[src/rtl/pc_unit.sv]
// Program counter with boot sequencing, fixed-priority next-PC selection,
// alignment checking and a circular return-address stack.
module pc_unit #(
   parameter int               WIDTH        = 32,
   parameter logic [WIDTH-1:0] RESET_VECTOR = 32'h0000_0000,
   parameter logic [WIDTH-1:0] EXC_VECTOR   = 32'h0000_0180,
   parameter int               RAS_DEPTH    = 4
) (
   input  logic             clk,
   input  logic             startin_n,
   input  logic             stall,
   input  logic             exc,
   input  logic             br_taken,
   input  logic [WIDTH-1:0] br_offset,
   input  logic             jump,
   input  logic [WIDTH-1:0] jump_target,
   input  logic             jr,
   input  logic [WIDTH-1:0] jr_target,
   input  logic             call,
   input  logic             ret,
   output logic [WIDTH-1:0] out,
   output logic [WIDTH-1:0] pc_plus4,
   output logic             ras_empty,
   output logic             ras_full,
   output logic             misalign_err,
   output logic             state_dbg
);

   localparam int PW = (RAS_DEPTH > 1) ? $clog2(RAS_DEPTH) : 1;
   localparam int CW = $clog2(RAS_DEPTH + 1);

   typedef enum logic {BOOT = 1'b0, RUN = 1'b1} state_t;

   state_t           state;
   logic [WIDTH-1:0] ras_mem [RAS_DEPTH];
   logic [PW-1:0]    top_ptr;
   logic [PW-1:0]    top_ptr_next;
   logic [PW-1:0]    ptr_inc;
   logic [PW-1:0]    ptr_dec;
   logic [PW-1:0]    wr_ptr;
   logic [CW-1:0]    count;
   logic [CW-1:0]    count_next;
   logic             ras_wr;
   logic             ras_active;
   logic             stack_empty;

   logic [WIDTH-1:0] br_target;
   logic [WIDTH-1:0] ret_target;
   logic [WIDTH-1:0] redirect;
   logic [WIDTH-1:0] pc_next;
   logic             redirect_en;
   logic             misalign;

   assign pc_plus4    = out + WIDTH'(4);
   assign br_target   = pc_plus4 + (br_offset << 2);
   assign stack_empty = (count == '0);
   assign ret_target  = stack_empty ? jr_target : ras_mem[top_ptr];
   assign state_dbg   = (state == RUN);

   // Stack traffic only happens on a cycle that actually advances the PC.
   assign ras_active = (state == RUN) && !exc && !stall;

   assign ptr_inc = (top_ptr == PW'(RAS_DEPTH - 1)) ? '0 : top_ptr + PW'(1);
   assign ptr_dec = (top_ptr == '0) ? PW'(RAS_DEPTH - 1) : top_ptr - PW'(1);

   always_comb begin
      redirect_en = 1'b0;
      redirect    = pc_plus4;
      if (ret) begin
         redirect_en = 1'b1;
         redirect    = ret_target;
      end else if (jr) begin
         redirect_en = 1'b1;
         redirect    = jr_target;
      end else if (jump) begin
         redirect_en = 1'b1;
         redirect    = jump_target;
      end else if (br_taken) begin
         redirect_en = 1'b1;
         redirect    = br_target;
      end
      misalign = redirect_en && (redirect[1:0] != 2'b00);

      if (exc)              pc_next = EXC_VECTOR;
      else if (stall)       pc_next = out;
      else if (misalign)    pc_next = EXC_VECTOR;
      else if (redirect_en) pc_next = redirect;
      else                  pc_next = pc_plus4;
   end

   // Simultaneous ret+call swaps the top in place; on an empty stack the pop
   // is a no-op so it degenerates to a plain push.
   always_comb begin
      ras_wr       = 1'b0;
      wr_ptr       = top_ptr;
      top_ptr_next = top_ptr;
      count_next   = count;
      if (ras_active) begin
         if (ret && call && !stack_empty) begin
            ras_wr = 1'b1;
            wr_ptr = top_ptr;
         end else if (call && (ret || jr || jump)) begin
            ras_wr       = 1'b1;
            wr_ptr       = ptr_inc;
            top_ptr_next = ptr_inc;
            if (count != CW'(RAS_DEPTH)) count_next = count + CW'(1);
         end else if (ret && !stack_empty) begin
            top_ptr_next = ptr_dec;
            count_next   = count - CW'(1);
         end
      end
   end

   always_ff @(posedge clk or negedge startin_n) begin
      if (!startin_n) begin
         state        <= BOOT;
         out          <= RESET_VECTOR;
         count        <= '0;
         top_ptr      <= PW'(RAS_DEPTH - 1);
         ras_empty    <= 1'b1;
         ras_full     <= 1'b0;
         misalign_err <= 1'b0;
      end else if (state == BOOT) begin
         state        <= RUN;
         out          <= RESET_VECTOR;
         misalign_err <= 1'b0;
      end else begin
         out          <= pc_next;
         count        <= count_next;
         top_ptr      <= top_ptr_next;
         ras_empty    <= (count_next == '0);
         ras_full     <= (count_next == CW'(RAS_DEPTH));
         misalign_err <= misalign && !exc && !stall;
      end
   end

   // Entries beyond count are don't-care, so the storage needs no reset.
   always_ff @(posedge clk) begin
      if (ras_wr) ras_mem[wr_ptr] <= pc_plus4;
   end

endmodule

[config.mk]
export PLATFORM = asap7
export DESIGN_NAME = pc_unit
export DESIGN_NICKNAME = d
export VERILOG_FILES = /design/src/rtl/pc_unit.sv
export SDC_FILE = /design/constraint.sdc
export NUM_CORES = 1
export LEC_CHECK = 0
export BUFFER_PORTS_ARGS = -buffer_cell BUFx2_ASAP7_75t_R
export CELL_PAD_IN_SITES_DETAIL_PLACEMENT = 0
export CELL_PAD_IN_SITES_GLOBAL_PLACEMENT = 1
export CORE_MARGIN = 1
export CORE_UTILIZATION = 47
export CORNER = BC
export DETAILED_ROUTE_END_ITERATION = 10
export PLACE_DENSITY = 0.86
export SLEW_MARGIN = 20
export SYNTH_ARGS = -nofsm -noshare
export SYNTH_HDL_FRONTEND = slang
export SYNTH_SLANG_ARGS = --single-unit
[constraint.sdc]
# times in ps, capacitances in fF
create_clock -name clk -period 440 [get_ports clk]
set_input_delay 66 -clock clk [delete_from_list [all_inputs] [get_ports clk]]
set_output_delay 66 -clock clk [all_outputs]
set_load 2 [all_outputs]
# [Word-level counts from Yosys, hierarchy flattened]
# Memories as Yosys holds them, arrays and structs flattened.
# Cells that the tools add are included.
[op_classes] addsub=6 multipliers=0 div_mod_pow=0 order_cmp=0 n_eq_ne=4 shifts=0 mux=32 bitwise=1 reduce_logical=20
[op_table] op="$mux 32" count=10
[op_table] op="$add 32x3->32 const B" count=1
[op_table] op="$add 32x32->32" count=1
[op_table] op="$mux 3" count=5
[op_table] op="$mux 2" count=7
[op_table] op="$mux 1" count=10
[op_table] op="$logic_and 1x1->1" count=9
[op_table] op="$logic_not 3->1" count=2
[op_table] op="$ne 3x3->1 const B" count=2
[op_table] op="$reduce_and 4->1" count=1
[op_table] op="$reduce_bool 2->1" count=2
[op_table] op="$add 3x1->3 const B" count=1
[op_table] op="$eq 3x3->1 const B" count=1
[op_table] op="$logic_not 1->1" count=3
[op_table] op="$sub 3x1->3 const B" count=1
[op_table] op="$add 2x1->2 const B" count=1
[op_table] op="$eq 2x2->1 const B" count=1
[op_table] op="$logic_not 2->1" count=1
[op_table] op="$logic_or 1x1->1" count=2
[op_table] op="$sub 2x1->2 const B" count=1
[op_table] op="$not 1->1" count=1
[totals] reg_bits=41 latch_bits=0 ramBits=128 rom_bits=0 input_bits=105 output_inout_bits=68 word_cells=71 memories=1
[memory_table] memory="ras_mem" words=4 word_bits=32 read_ports=1 rd_clocked_by_memory_dff=0 write_ports=1 line_no="35" rtl="logic [WIDTH-1:0] ras_mem [RAS_DEPTH];"

# [Logic depth before layout (Yosys ltp)]
# Gate-level depths: netlist of run 1.
[logic_depth] ltp_word=12 mapped_depth=16 ltp_nobuf=15

# [Least setup slack after synthesis of run 1]
# OpenSTA, ideal clock, no wires.
[synth_timing] path_type="reg2reg" startpoint="reg out[2]" endpoint="reg out[25]" setup_ps=15.0 arrival_ps=424.5 required_ps=425.0 setup_slack_ps=0.5 stages_incl_launch_ff=17 n_path_buf=1 period_less_slack_ps=439.5 path_cell_list="DFFASRHQNx1 -> BUFx2 -> XOR2x2 -> INVx1 -> FAx1 -> FAx1 -> INVx1 -> OR3x1 -> OA211x2 -> OR4x1 -> AO221x1 -> AO31x2 -> AND4x1 -> OA31x2 -> OR4x1 -> XOR2x2 -> AO221x1"
[synth_between] elab_chain_len=11
[synth_lines] element="from (decl)" line_no="21" rtl="output logic [WIDTH-1:0] out,"
[synth_lines] element="from (signal assigned)" line_no="128" rtl="out <= pc_next;"
[synth_lines] element="$add 32x3->32" line_no="54" rtl="assign pc_plus4 = out + WIDTH'(4);"
[synth_lines] element="via pc_plus4[3]" line_no="22" rtl="output logic [WIDTH-1:0] pc_plus4,"
[synth_lines] element="$add 32x32->32" line_no="55" rtl="assign br_target = pc_plus4 + (br_offset << 2);"
[synth_lines] element="$mux 32" line_no="78" rtl="end else if (br_taken) begin"
[synth_lines] element="$mux 32" line_no="75" rtl="end else if (jump) begin"
[synth_lines] element="$mux 32" line_no="72" rtl="end else if (jr) begin"
[synth_lines] element="$mux 32" line_no="69" rtl="if (ret) begin"
[synth_lines] element="$mux 32" line_no="87" rtl="else if (redirect_en) pc_next = redirect;"
[synth_lines] element="$mux 32" line_no="86" rtl="else if (misalign) pc_next = EXC_VECTOR;"
[synth_lines] element="$mux 32" line_no="85" rtl="else if (stall) pc_next = out;"
[synth_lines] element="$mux 32" line_no="84" rtl="if (exc) pc_next = EXC_VECTOR;"
[synth_lines] element="$mux 32" line_no="123" rtl="end else if (state == BOOT) begin"
# The timed path passes the listed nets, and every way through them passes these cells. The select of a mux whose other input is x is not followed.
# A chain may end at the register's enable or synchronous reset.

# [Worst setup path after layout of run 1]
[layout_timing] startpoint="reg out[3]" endpoint="reg out[25]"
[layout_between] elab_chain_len=11
[layout_lines] element="$add 32x3->32 *" line_no="54"
[layout_lines] element="$add 32x32->32" line_no="55"
[layout_lines] element="$mux 32" line_no="78"
[layout_lines] element="$mux 32" line_no="75"
[layout_lines] element="$mux 32" line_no="72"
[layout_lines] element="$mux 32" line_no="69"
[layout_lines] element="$mux 32 *" line_no="87"
[layout_lines] element="$mux 32 *" line_no="86"
[layout_lines] element="$mux 32 *" line_no="85"
[layout_lines] element="$mux 32 *" line_no="84"
[layout_lines] element="$mux 32 *" line_no="123"
# Mark *: on every way between the ends. The rest lies on a longest branch, timed or not. The select of a mux whose other input is x is not followed.

==> flow_summary.ini, run 1 <==
[status]
outcome = finished, final reports clean

[die]
die_area_um2 = 462
fp-row-count = 71
core_area_um2 = 373
initial_utilization = 0.480
die_height_um = 21.5
ios = 173
die_w_um = 21.5

[synthesis]
synth_area_leader_cell = DFFHQNx1
ys_seq_elements = 159
synthCells = 1450
post_synth_main_area_contributors = DFFHQNx1, DFFASRHQNx1, AO21x1, NAND2x1, OA21x2
synth_ff_type = DFFHQNx1
synth_area_um2 = 179
avgSynthCellArea_um2 = 0.123
ys_warn_count = 1
async_flop_share = 0.245
synthDistinctLibCells = 44
ys_seq_area_frac = 0.279
synth_top_area_frac = 0.196

[sta]
slew_viol_final = 0
fin_skew_ps = 4.11
rsz0062_at_grt = no
setup-tns-final_ps = 0
period_needed_ps = 426
worst_pin_slew_ps = 180
timing.final.ws_setup_ps = 14.4
fmax_ghz = 2.35
maxSlewHeadroom = 0.436
period_share = 0.967
hold_violations = 0
setup_viol = 0

[placed_design]
io_buffers = 166
dp_hpwl_mm = 3.51
place_ws_ps = 15.5
gp_congestion = 0.599

[clocking]
holdBufCountCts = 0
cts_num_sinks = 159
cts_tree = built
clockRootBuffer = BUFx4
cts_made_buffers = 17
clkLatencyLatePin_ps = 63
htreeDepth = 4
clock_path_buffers = 2
cts.clk_slew.worst_paths_ps = 13

[routing]
routed_wl_mm = 4.71
drc = 0
drt-pass1-iter-count = 4
antenna_left = 0
initialDrtViolationCount = 375
routed-via-count = 14506
vias_per_cell = 8.22
post_drt_wl_per_cell_um = 2.67

[worst_setup_path]
r2r_slack_ps = 14
critPathCapture = out[25]$_DFFE_PN0P_
rr_startpoint = out[3]$_DFFE_PN0P_
startpoint_type = flip-flop
crit_start = out[3]$_DFFE_PN0P_
max_stage_delay_ps = 61
r2r_end = out[25]$_DFFE_PN0P_
cp_max_fo = 7
rr_worst_depth = 15
path_delay_family = compound AO/OA/AOI/OAI gates
cp_slowest_cell = DFFASRHQNx1
path_class = reg2reg
critical_path.cell_chain = XOR2x2 > INVx1 > FAx1 > FAx1 > INVx1 > OR3x1 > OA211x2 > OR4x1 > AO221x1 > AO31x2 > AND4x1 > OA31x2 > OR4x1 > XOR2x2 > AO221x1
arrival_ps = 474
end_kind = flip-flop
required_ps = 488
critPathBufInv = 2
path_depth = 15

[job]
drv_cap = 0

[pwr]
pwr_density_cell_mw_per_mm2 = 14600
peakVddDrop_mv = 7.18
p_leak_nw = 127

[global_routing]
grt_first_pass_wirelength_mm = 7.01
grt_max_degree = 100
grt.total_usage = 0.120
gr-total-overflow = 0
grt_pass1_vias = 12751

[finish]
diodes = 0
layout_common_cells = BUFx2, AO21x1, NAND2x1
final_nets = 1716
drive_gt1_frac = 0.398
final_common_cell = BUFx2
n_fill_cell = 2022
area_delta_synth_final_pct = 10.7

[worst_hold_path]
hold_class = in2async
-- cell families after synthesis --
family | count (synthesis) | share of synthesized area
and+or+nand+nor | 487 | 0.251
xor gates and xnor gates | 75 | 0.0675
buffers and inverters | 221 | 0.0733
adders and majority gates | 22 | 0.0170
AOI/OAI and AO/OA | 484 | 0.312
DFF | 159 | 0.279
other | 2 | 0.000489
-- cell usage after synthesis, drive strengths merged (20+ instances only) --
cell type / instances
AND3: 65
AO221: 28
AND2: 54
BUF: 103
MAJ: 20
DFFASRHQN: 39
OR4: 23
OR2: 65
OA211: 55
AO22: 20
INV: 118
OAI21: 45
XNOR2: 64
AO21: 158
OA21: 100
DFFHQN: 120
NOR2: 49
NAND2: 141
OR3: 51
-- stage by stage --
stage | power (mW) | area [um^2] | hold WS, ps | util | cells
2_1_floorplan | 2.20 | 181 | 37.4 | - | 1492
6_report | 2.88 | 198 | 18.5 | 0.531 | 1764
3_3_place_gp | 2.35 | 192 | 39.1 | 0.516 | 1732
3_5_place_dp | 2.36 | 192 | 39.1 | 0.516 | 1732
5_1_grt | 2.96 | 198 | 20.1 | 0.531 | 1764
4_1_cts | 2.87 | 198 | 20.4 | 0.530 | 1764
-- layout make-up --
type,count,area (um^2),area share
Clock buffer,23,4.36,0.0220
Clock inverter,9,1.09,0.00553
Inverter,118,5.18,0.0262
Multi-Input combinational cell,1068,116,0.587
Sequential cell,159,49.8,0.252
Tap cell,142,4.14,0.0209
Tie cell,44,1.92,0.00973
Timing Repair Buffer,201,15.3,0.0775
-- how the worst min path moves through the flow --
stage                               start                      to  cells past startpoint
floorplan           ras_empty$_DFFE_PN1P_   ras_empty$_DFFE_PN1P_                      1
global placement    ras_empty$_DFFE_PN1P_   ras_empty$_DFFE_PN1P_                      1
detailed placement  ras_empty$_DFFE_PN1P_   ras_empty$_DFFE_PN1P_                      1
CTS                                 stall  misalign_err$_DFF_PN0_                      3
global route                        stall  misalign_err$_DFF_PN0_                      3
finish                          startin_n    ras_full$_DFFE_PN0P_                      1
-- layer usage --
layer,routed length (um),global-route usage,share of wire
M4,558,0.0349,0.12
M2,1770,0.286,0.38
M6,0,0,0
M3,2290,0.244,0.49
M7,0,0,0
M5,91,0.0190,0.019
-- registers in the layout, indices dropped and copies added (netlist names) --
register	flops
ras_mem	120
out	30
count	3
top_ptr	2
misalign_err	1
ras_empty	1
ras_full	1
state_dbg	1
-- report_power, final --
group | total, mW | internal (mW) | switching [mW] | leakage, nW
Clock | 0.520 | 0.285 | 0.235 | 4.75
Sequential | 0.998 | 0.847 | 0.151 | 22.0
Combinational | 1.36 | 0.730 | 0.631 | 100
-- timing repair --
action | CTS | global route
setup buffers | 0 | 0
pin swaps | 0 | 0
resized for setup | 1 | 2
endpoints found under the setup margin | 1 | 4
(Power assumes the default switching activity.)
==> run 2: changes to the inputs <==
Settings changed: CELL_PAD_IN_SITES_DETAIL_PLACEMENT 0 to not set, CELL_PAD_IN_SITES_GLOBAL_PLACEMENT 1 to not set, CORE_UTILIZATION 47 to 60.
==> flow_summary.ini, run 2 (synthesis results as in run 1) <==
[routing]
vias_per_cell = 8.47
routed-via-count = 14792
drc = 0
antenna_left = 0
post_drt_wl_per_cell_um = 2.55
drt-pass1-iter-count = 5
initialDrtViolationCount = 464
routed_wl_mm = 4.44

[worst_setup_path]
startpoint_type = flip-flop
path_class = reg2out
critical_path.cell_chain = BUFx3 > OR4x1 > NOR3x1 > AND3x2 > AND3x1 > AND2x2 > XNOR2x2 > BUFx2
required_ps = 374
cp_slowest_cell = DFFASRHQNx1
cp_max_fo = 12
max_stage_delay_ps = 48
arrival_ps = 365
end_kind = output pin

[clocking]
holdBufCountCts = 0
clock_path_buffers = 2
clockRootBuffer = BUFx4
cts.clk_slew.worst_paths_ps = 13
cts_setup_buffers = 0
cts_tree = built
clkLatencyLatePin_ps = 65
cts_made_buffers = 17
htreeDepth = 4
cts_num_sinks = 159

[placed_design]
dp_hpwl_mm = 3.28
gp_congestion = 0.591
io_buffers = 166

[sta]
setup_viol = 0
fmax_ghz = 2.32
period_needed_ps = 431
fin_skew_ps = 5.73
rsz0062_at_grt = no
period_share = 0.979
maxSlewHeadroom = 0.466
worst_pin_slew_ps = 171
slew_viol_final = 0
hold_ws_ps = 22.0
hold_violations = 0
setup-tns-final_ps = 0

[global_routing]
grt.total_usage = 0.143
grt_max_degree = 46
gr-total-overflow = 0
grt_first_pass_wirelength_mm = 6.69
grt_pass1_vias = 12947

[pwr]
p_leak_nw = 127
totalPowerFinal_mw = 2.89
p_int_mw = 1.87
combPwrFrac = 0.466
p_switching_mw = 1.02
clkPwrFrac = 0.186
swShare = 0.354
pwr-share-seq = 0.348
pwr_density_cell_mw_per_mm2 = 14700
peakVddDrop_mv = 6.06

[finish]
top_register = ras_mem
final_common_cell = BUFx2
layout_common_cells = BUFx2, AO21x1, NAND2x1
largest_reg_flops = 120
diodes = 0
reg_top3 = ras_mem (120), out (30), count (3)
drive_gt1_frac = 0.397
final_nets = 1714
area_delta_synth_final_pct = 10.2

[die]
initial_utilization = 0.610
ios = 173
die_w_um = 19.3
core_area_um2 = 293
die_height_um = 19.3
fp-row-count = 63
die_area_um2 = 371

[status]
outcome = finished, final reports clean

[job]
drv_cap = 0

[worst_hold_path]
hold_class = in2reg
run 2: power groups by stage:
stage	Sequential, mW	Clock, mW	Combinational (mW)
after floorplan	0.998	0	1.20
after global placement	1.02	0	1.32
after detailed placement	1.02	0	1.33
after CTS	1.01	0.537	1.34
after global routing	1.02	0.554	1.39
final	1.01	0.538	1.35
run 2: cell type report:
class	instances	area [um^2]
tie cells	44	1.92
fillers	1476	96.0
multi-input cells	1068	116
well taps	126	3.67
flip-flops and latches	159	49.8
repair buffers	199	15.0
inverters	118	5.18
clock buffers	20	4.27
clock inverters	12	1.39
run 2: metrics by stage:
step / instance area (um^2) / setup WS, ps / util / instances
floorplan: 181 / 0.545 / - / 1492
global placement: 191 / 25.0 / 0.653 / 1714
detailed placement: 191 / 20.5 / 0.653 / 1714
CTS: 197 / 10.9 / 0.672 / 1746
global route: 197 / 1.33 / 0.672 / 1746
finish: 197 / 9.30 / 0.672 / 1746
run 2: metal layers:
layer / vias up / track usage / wire length (um) / part of all wire
M3: 1326 / 0.293 / 2170 / 0.49
M7: - / 0 / 0 / 0
M5: 0 / 0.0246 / 105 / 0.024
M1: 5369 / - / - / -
M4: 135 / 0.0453 / 723 / 0.16
M6: 0 / 0 / 0 / 0
M2: 7962 / 0.331 / 1450 / 0.33
run 2: what timing repair did:
| item | in CTS | in global routing |
|---|---|---|
| gates resized for setup | 1 | 0 |
| endpoints found under the setup margin | 1 | 1 |
| endpoints found under the hold margin | 0 | 0 |
| pin swaps | 0 | 1 |
run 2: path summary, 6_finish.rpt:
check,start,cells after the start,slack [ps],endpoint
worst max-delay path,out[2]$_DFFE_PN0P_,8,9,pc_plus4[31]
worst min-delay path,stall,3,22,misalign_err$_DFF_PN0_
worst max register to register,out[2]$_DFFE_PN0P_,12,13,out[31]$_DFFE_PN0P_
worst min register to register,ras_empty$_DFFE_PN1P_,1,39,ras_empty$_DFFE_PN1P_
max in group asynchronous,startin_n,1,359,top_ptr[0]$_DFFE_PN1P_
min in group asynchronous,startin_n,1,22,state_dbg$_DFF_PN0_
run 2: worst max-delay path, delay by kind of cell, from the launching register on:
family | cells | cell delay [ps]
AND/OR/NAND/NOR | 5 | 164
buffers and inverters | 2 | 45
flip-flops | 1 | 48
XOR/XNOR | 1 | 33
==> run 3: changes to the inputs <==
Settings changed: CORE_MARGIN 1 to 3.
==> flow_summary.ini, run 3 (synthesis results as in run 1) <==
[routing]
initialDrtViolationCount = 365
routed_wl_mm = 4.86
vias_per_cell = 8.37
post_drt_wl_per_cell_um = 2.78
antenna_left = 0
drc = 0
drt-pass1-iter-count = 4
routed-via-count = 14619

[worst_setup_path]
end_kind = flip-flop
r2r_end = out[25]$_DFFE_PN0P_
cp_max_fo = 8
critPathCapture = out[25]$_DFFE_PN0P_
rr_startpoint = out[2]$_DFFE_PN0P_
rr_worst_depth = 15
path_class = reg2reg
required_ps = 488
r2r_slack_ps = 13
arrival_ps = 476
crit_start = out[2]$_DFFE_PN0P_
startpoint_type = flip-flop

[sta]
timing.final.ws_setup_ps = 12.6
setup_viol = 0
slew_viol_final = 0
fmax_ghz = 2.34
period_share = 0.971
rsz0062_at_grt = no
worst_pin_slew_ps = 166
fin_skew_ps = 5.93
hold_violations = 0
setup-tns-final_ps = 0
maxSlewHeadroom = 0.482
period_needed_ps = 427

[clocking]
cts_setup_buffers = 0
cts_tree = built
clock_path_buffers = 2
cts.clk_slew.worst_paths_ps = 13
clkLatencyLatePin_ps = 65
clockRootBuffer = BUFx4
cts_made_buffers = 17
htreeDepth = 4
cts_num_sinks = 159

[finish]
fin_util = 0.678
final_common_cell = BUFx2
largest_reg_flops = 120
top_register = ras_mem
final_nets = 1714
diodes = 0
reg_top3 = ras_mem (120), out (30), count (3)
area_delta_synth_final_pct = 11.1
drive_gt1_frac = 0.397
layout_common_cells = BUFx2, AO21x1, NAND2x1

[pwr]
p_leak_nw = 128
peakVddDrop_mv = 6.88
pwr_density_cell_mw_per_mm2 = 15100
totalPowerFinal_mw = 3.00

[global_routing]
grt_pass1_vias = 12898
gr-total-overflow = 0
grt_use_m4 = 0.0595
grtUsagem2 = 0.220
grt_first_pass_wirelength_mm = 7.19
top_usage_layer = M2
grt.total_usage = 0.105
grt_max_degree = 46
m3_usage = 0.206

[status]
outcome = finished, final reports clean

[placed_design]
dp_hpwl_mm = 3.72
gp_congestion = 0.593
io_buffers = 166
place_ws_ps = 23.9

[die]
die_height_um = 23.3
fp-row-count = 63
ios = 173
die_area_um2 = 541
core_area_um2 = 293
die_w_um = 23.3
initial_utilization = 0.610

[job]
drv_cap = 0

[worst_hold_path]
hold_class = in2reg
run 3: cell count changes in the layout (fill, tap and decap cells not counted):
cell / before / now
BUFx24: 1 / 5
BUFx3: 33 / 30
BUFx6f: 0 / 3
INVx4: 2 / 0
INVx5: 5 / 3
BUFx12: 2 / 1
CKINVDCx6p67: 0 / 1
INVx3: 2 / 3
INVx6: 2 / 1
run 3: worst min-delay path by stage:
stage	cells after the start	start	end
finish	3	stall	misalign_err$_DFF_PN0_
global route	3	stall	misalign_err$_DFF_PN0_
CTS	3	stall	misalign_err$_DFF_PN0_
detailed placement	1	ras_empty$_DFFE_PN1P_	ras_empty$_DFFE_PN1P_
global placement	1	ras_empty$_DFFE_PN1P_	ras_empty$_DFFE_PN1P_
floorplan	1	ras_empty$_DFFE_PN1P_	ras_empty$_DFFE_PN1P_
run 3: worst max-delay path: stages (launching register included):
cell and delay (ps):
DFFASRHQNx1 48, BUFx3 24, OR3x1 29, AND2x2 28, FAx1 26, INVx1 20
OR3x1 23, OA211x2 25, OR4x1 29, AO221x1 30, AO31x2 19, AND4x1 21
OA31x2 20, OR4x1 24, XOR2x2 25, AO221x1 17
run 3: what timing repair did:
| item | 4_1_cts | 5_1_grt |
|---|---|---|
| setup endpoints to repair | 0 | 1 |
| hold buffers | 0 | 0 |
| gates resized for setup | 0 | 1 |
run 3: area by class of cell:
cell class	count	area, um^2
timing repair buffer	199	15.2
clock inverter	9	1.31
inverter	118	5.18
sequential	159	49.8
tie	44	1.92
clock buffer	23	5.79
tap	126	3.67
multi-input combinational	1068	116
fill	1481	94.4
run 3: through the flow:
step | hold slack, ps | instance area [um^2] | instances
final | 23.3 | 199 | 1746
after global routing | 20.3 | 199 | 1746
after CTS | 19.1 | 199 | 1746
after detailed placement | 39.1 | 192 | 1714
after global placement | 38.5 | 192 | 1714
after floorplan | 37.4 | 181 | 1492
run 3: metal layers:
metal / part of all wire / routed length (um) / up-vias
M1: - / - / 5370
M2: 0.31 / 1480 / 7868
M3: 0.47 / 2280 / 1261
M4: 0.19 / 923 / 116
M5: 0.035 / 172 / 4
M6: 0.00041 / 2 / 0
M7: 0 / 0 / -
run 3: power by group:
part           leakage, nW  total, mW  switching, mW  internal [mW]
combinational          100       1.35          0.619          0.726
clock                 6.42      0.642          0.246          0.396
sequential            22.0       1.01          0.162          0.847
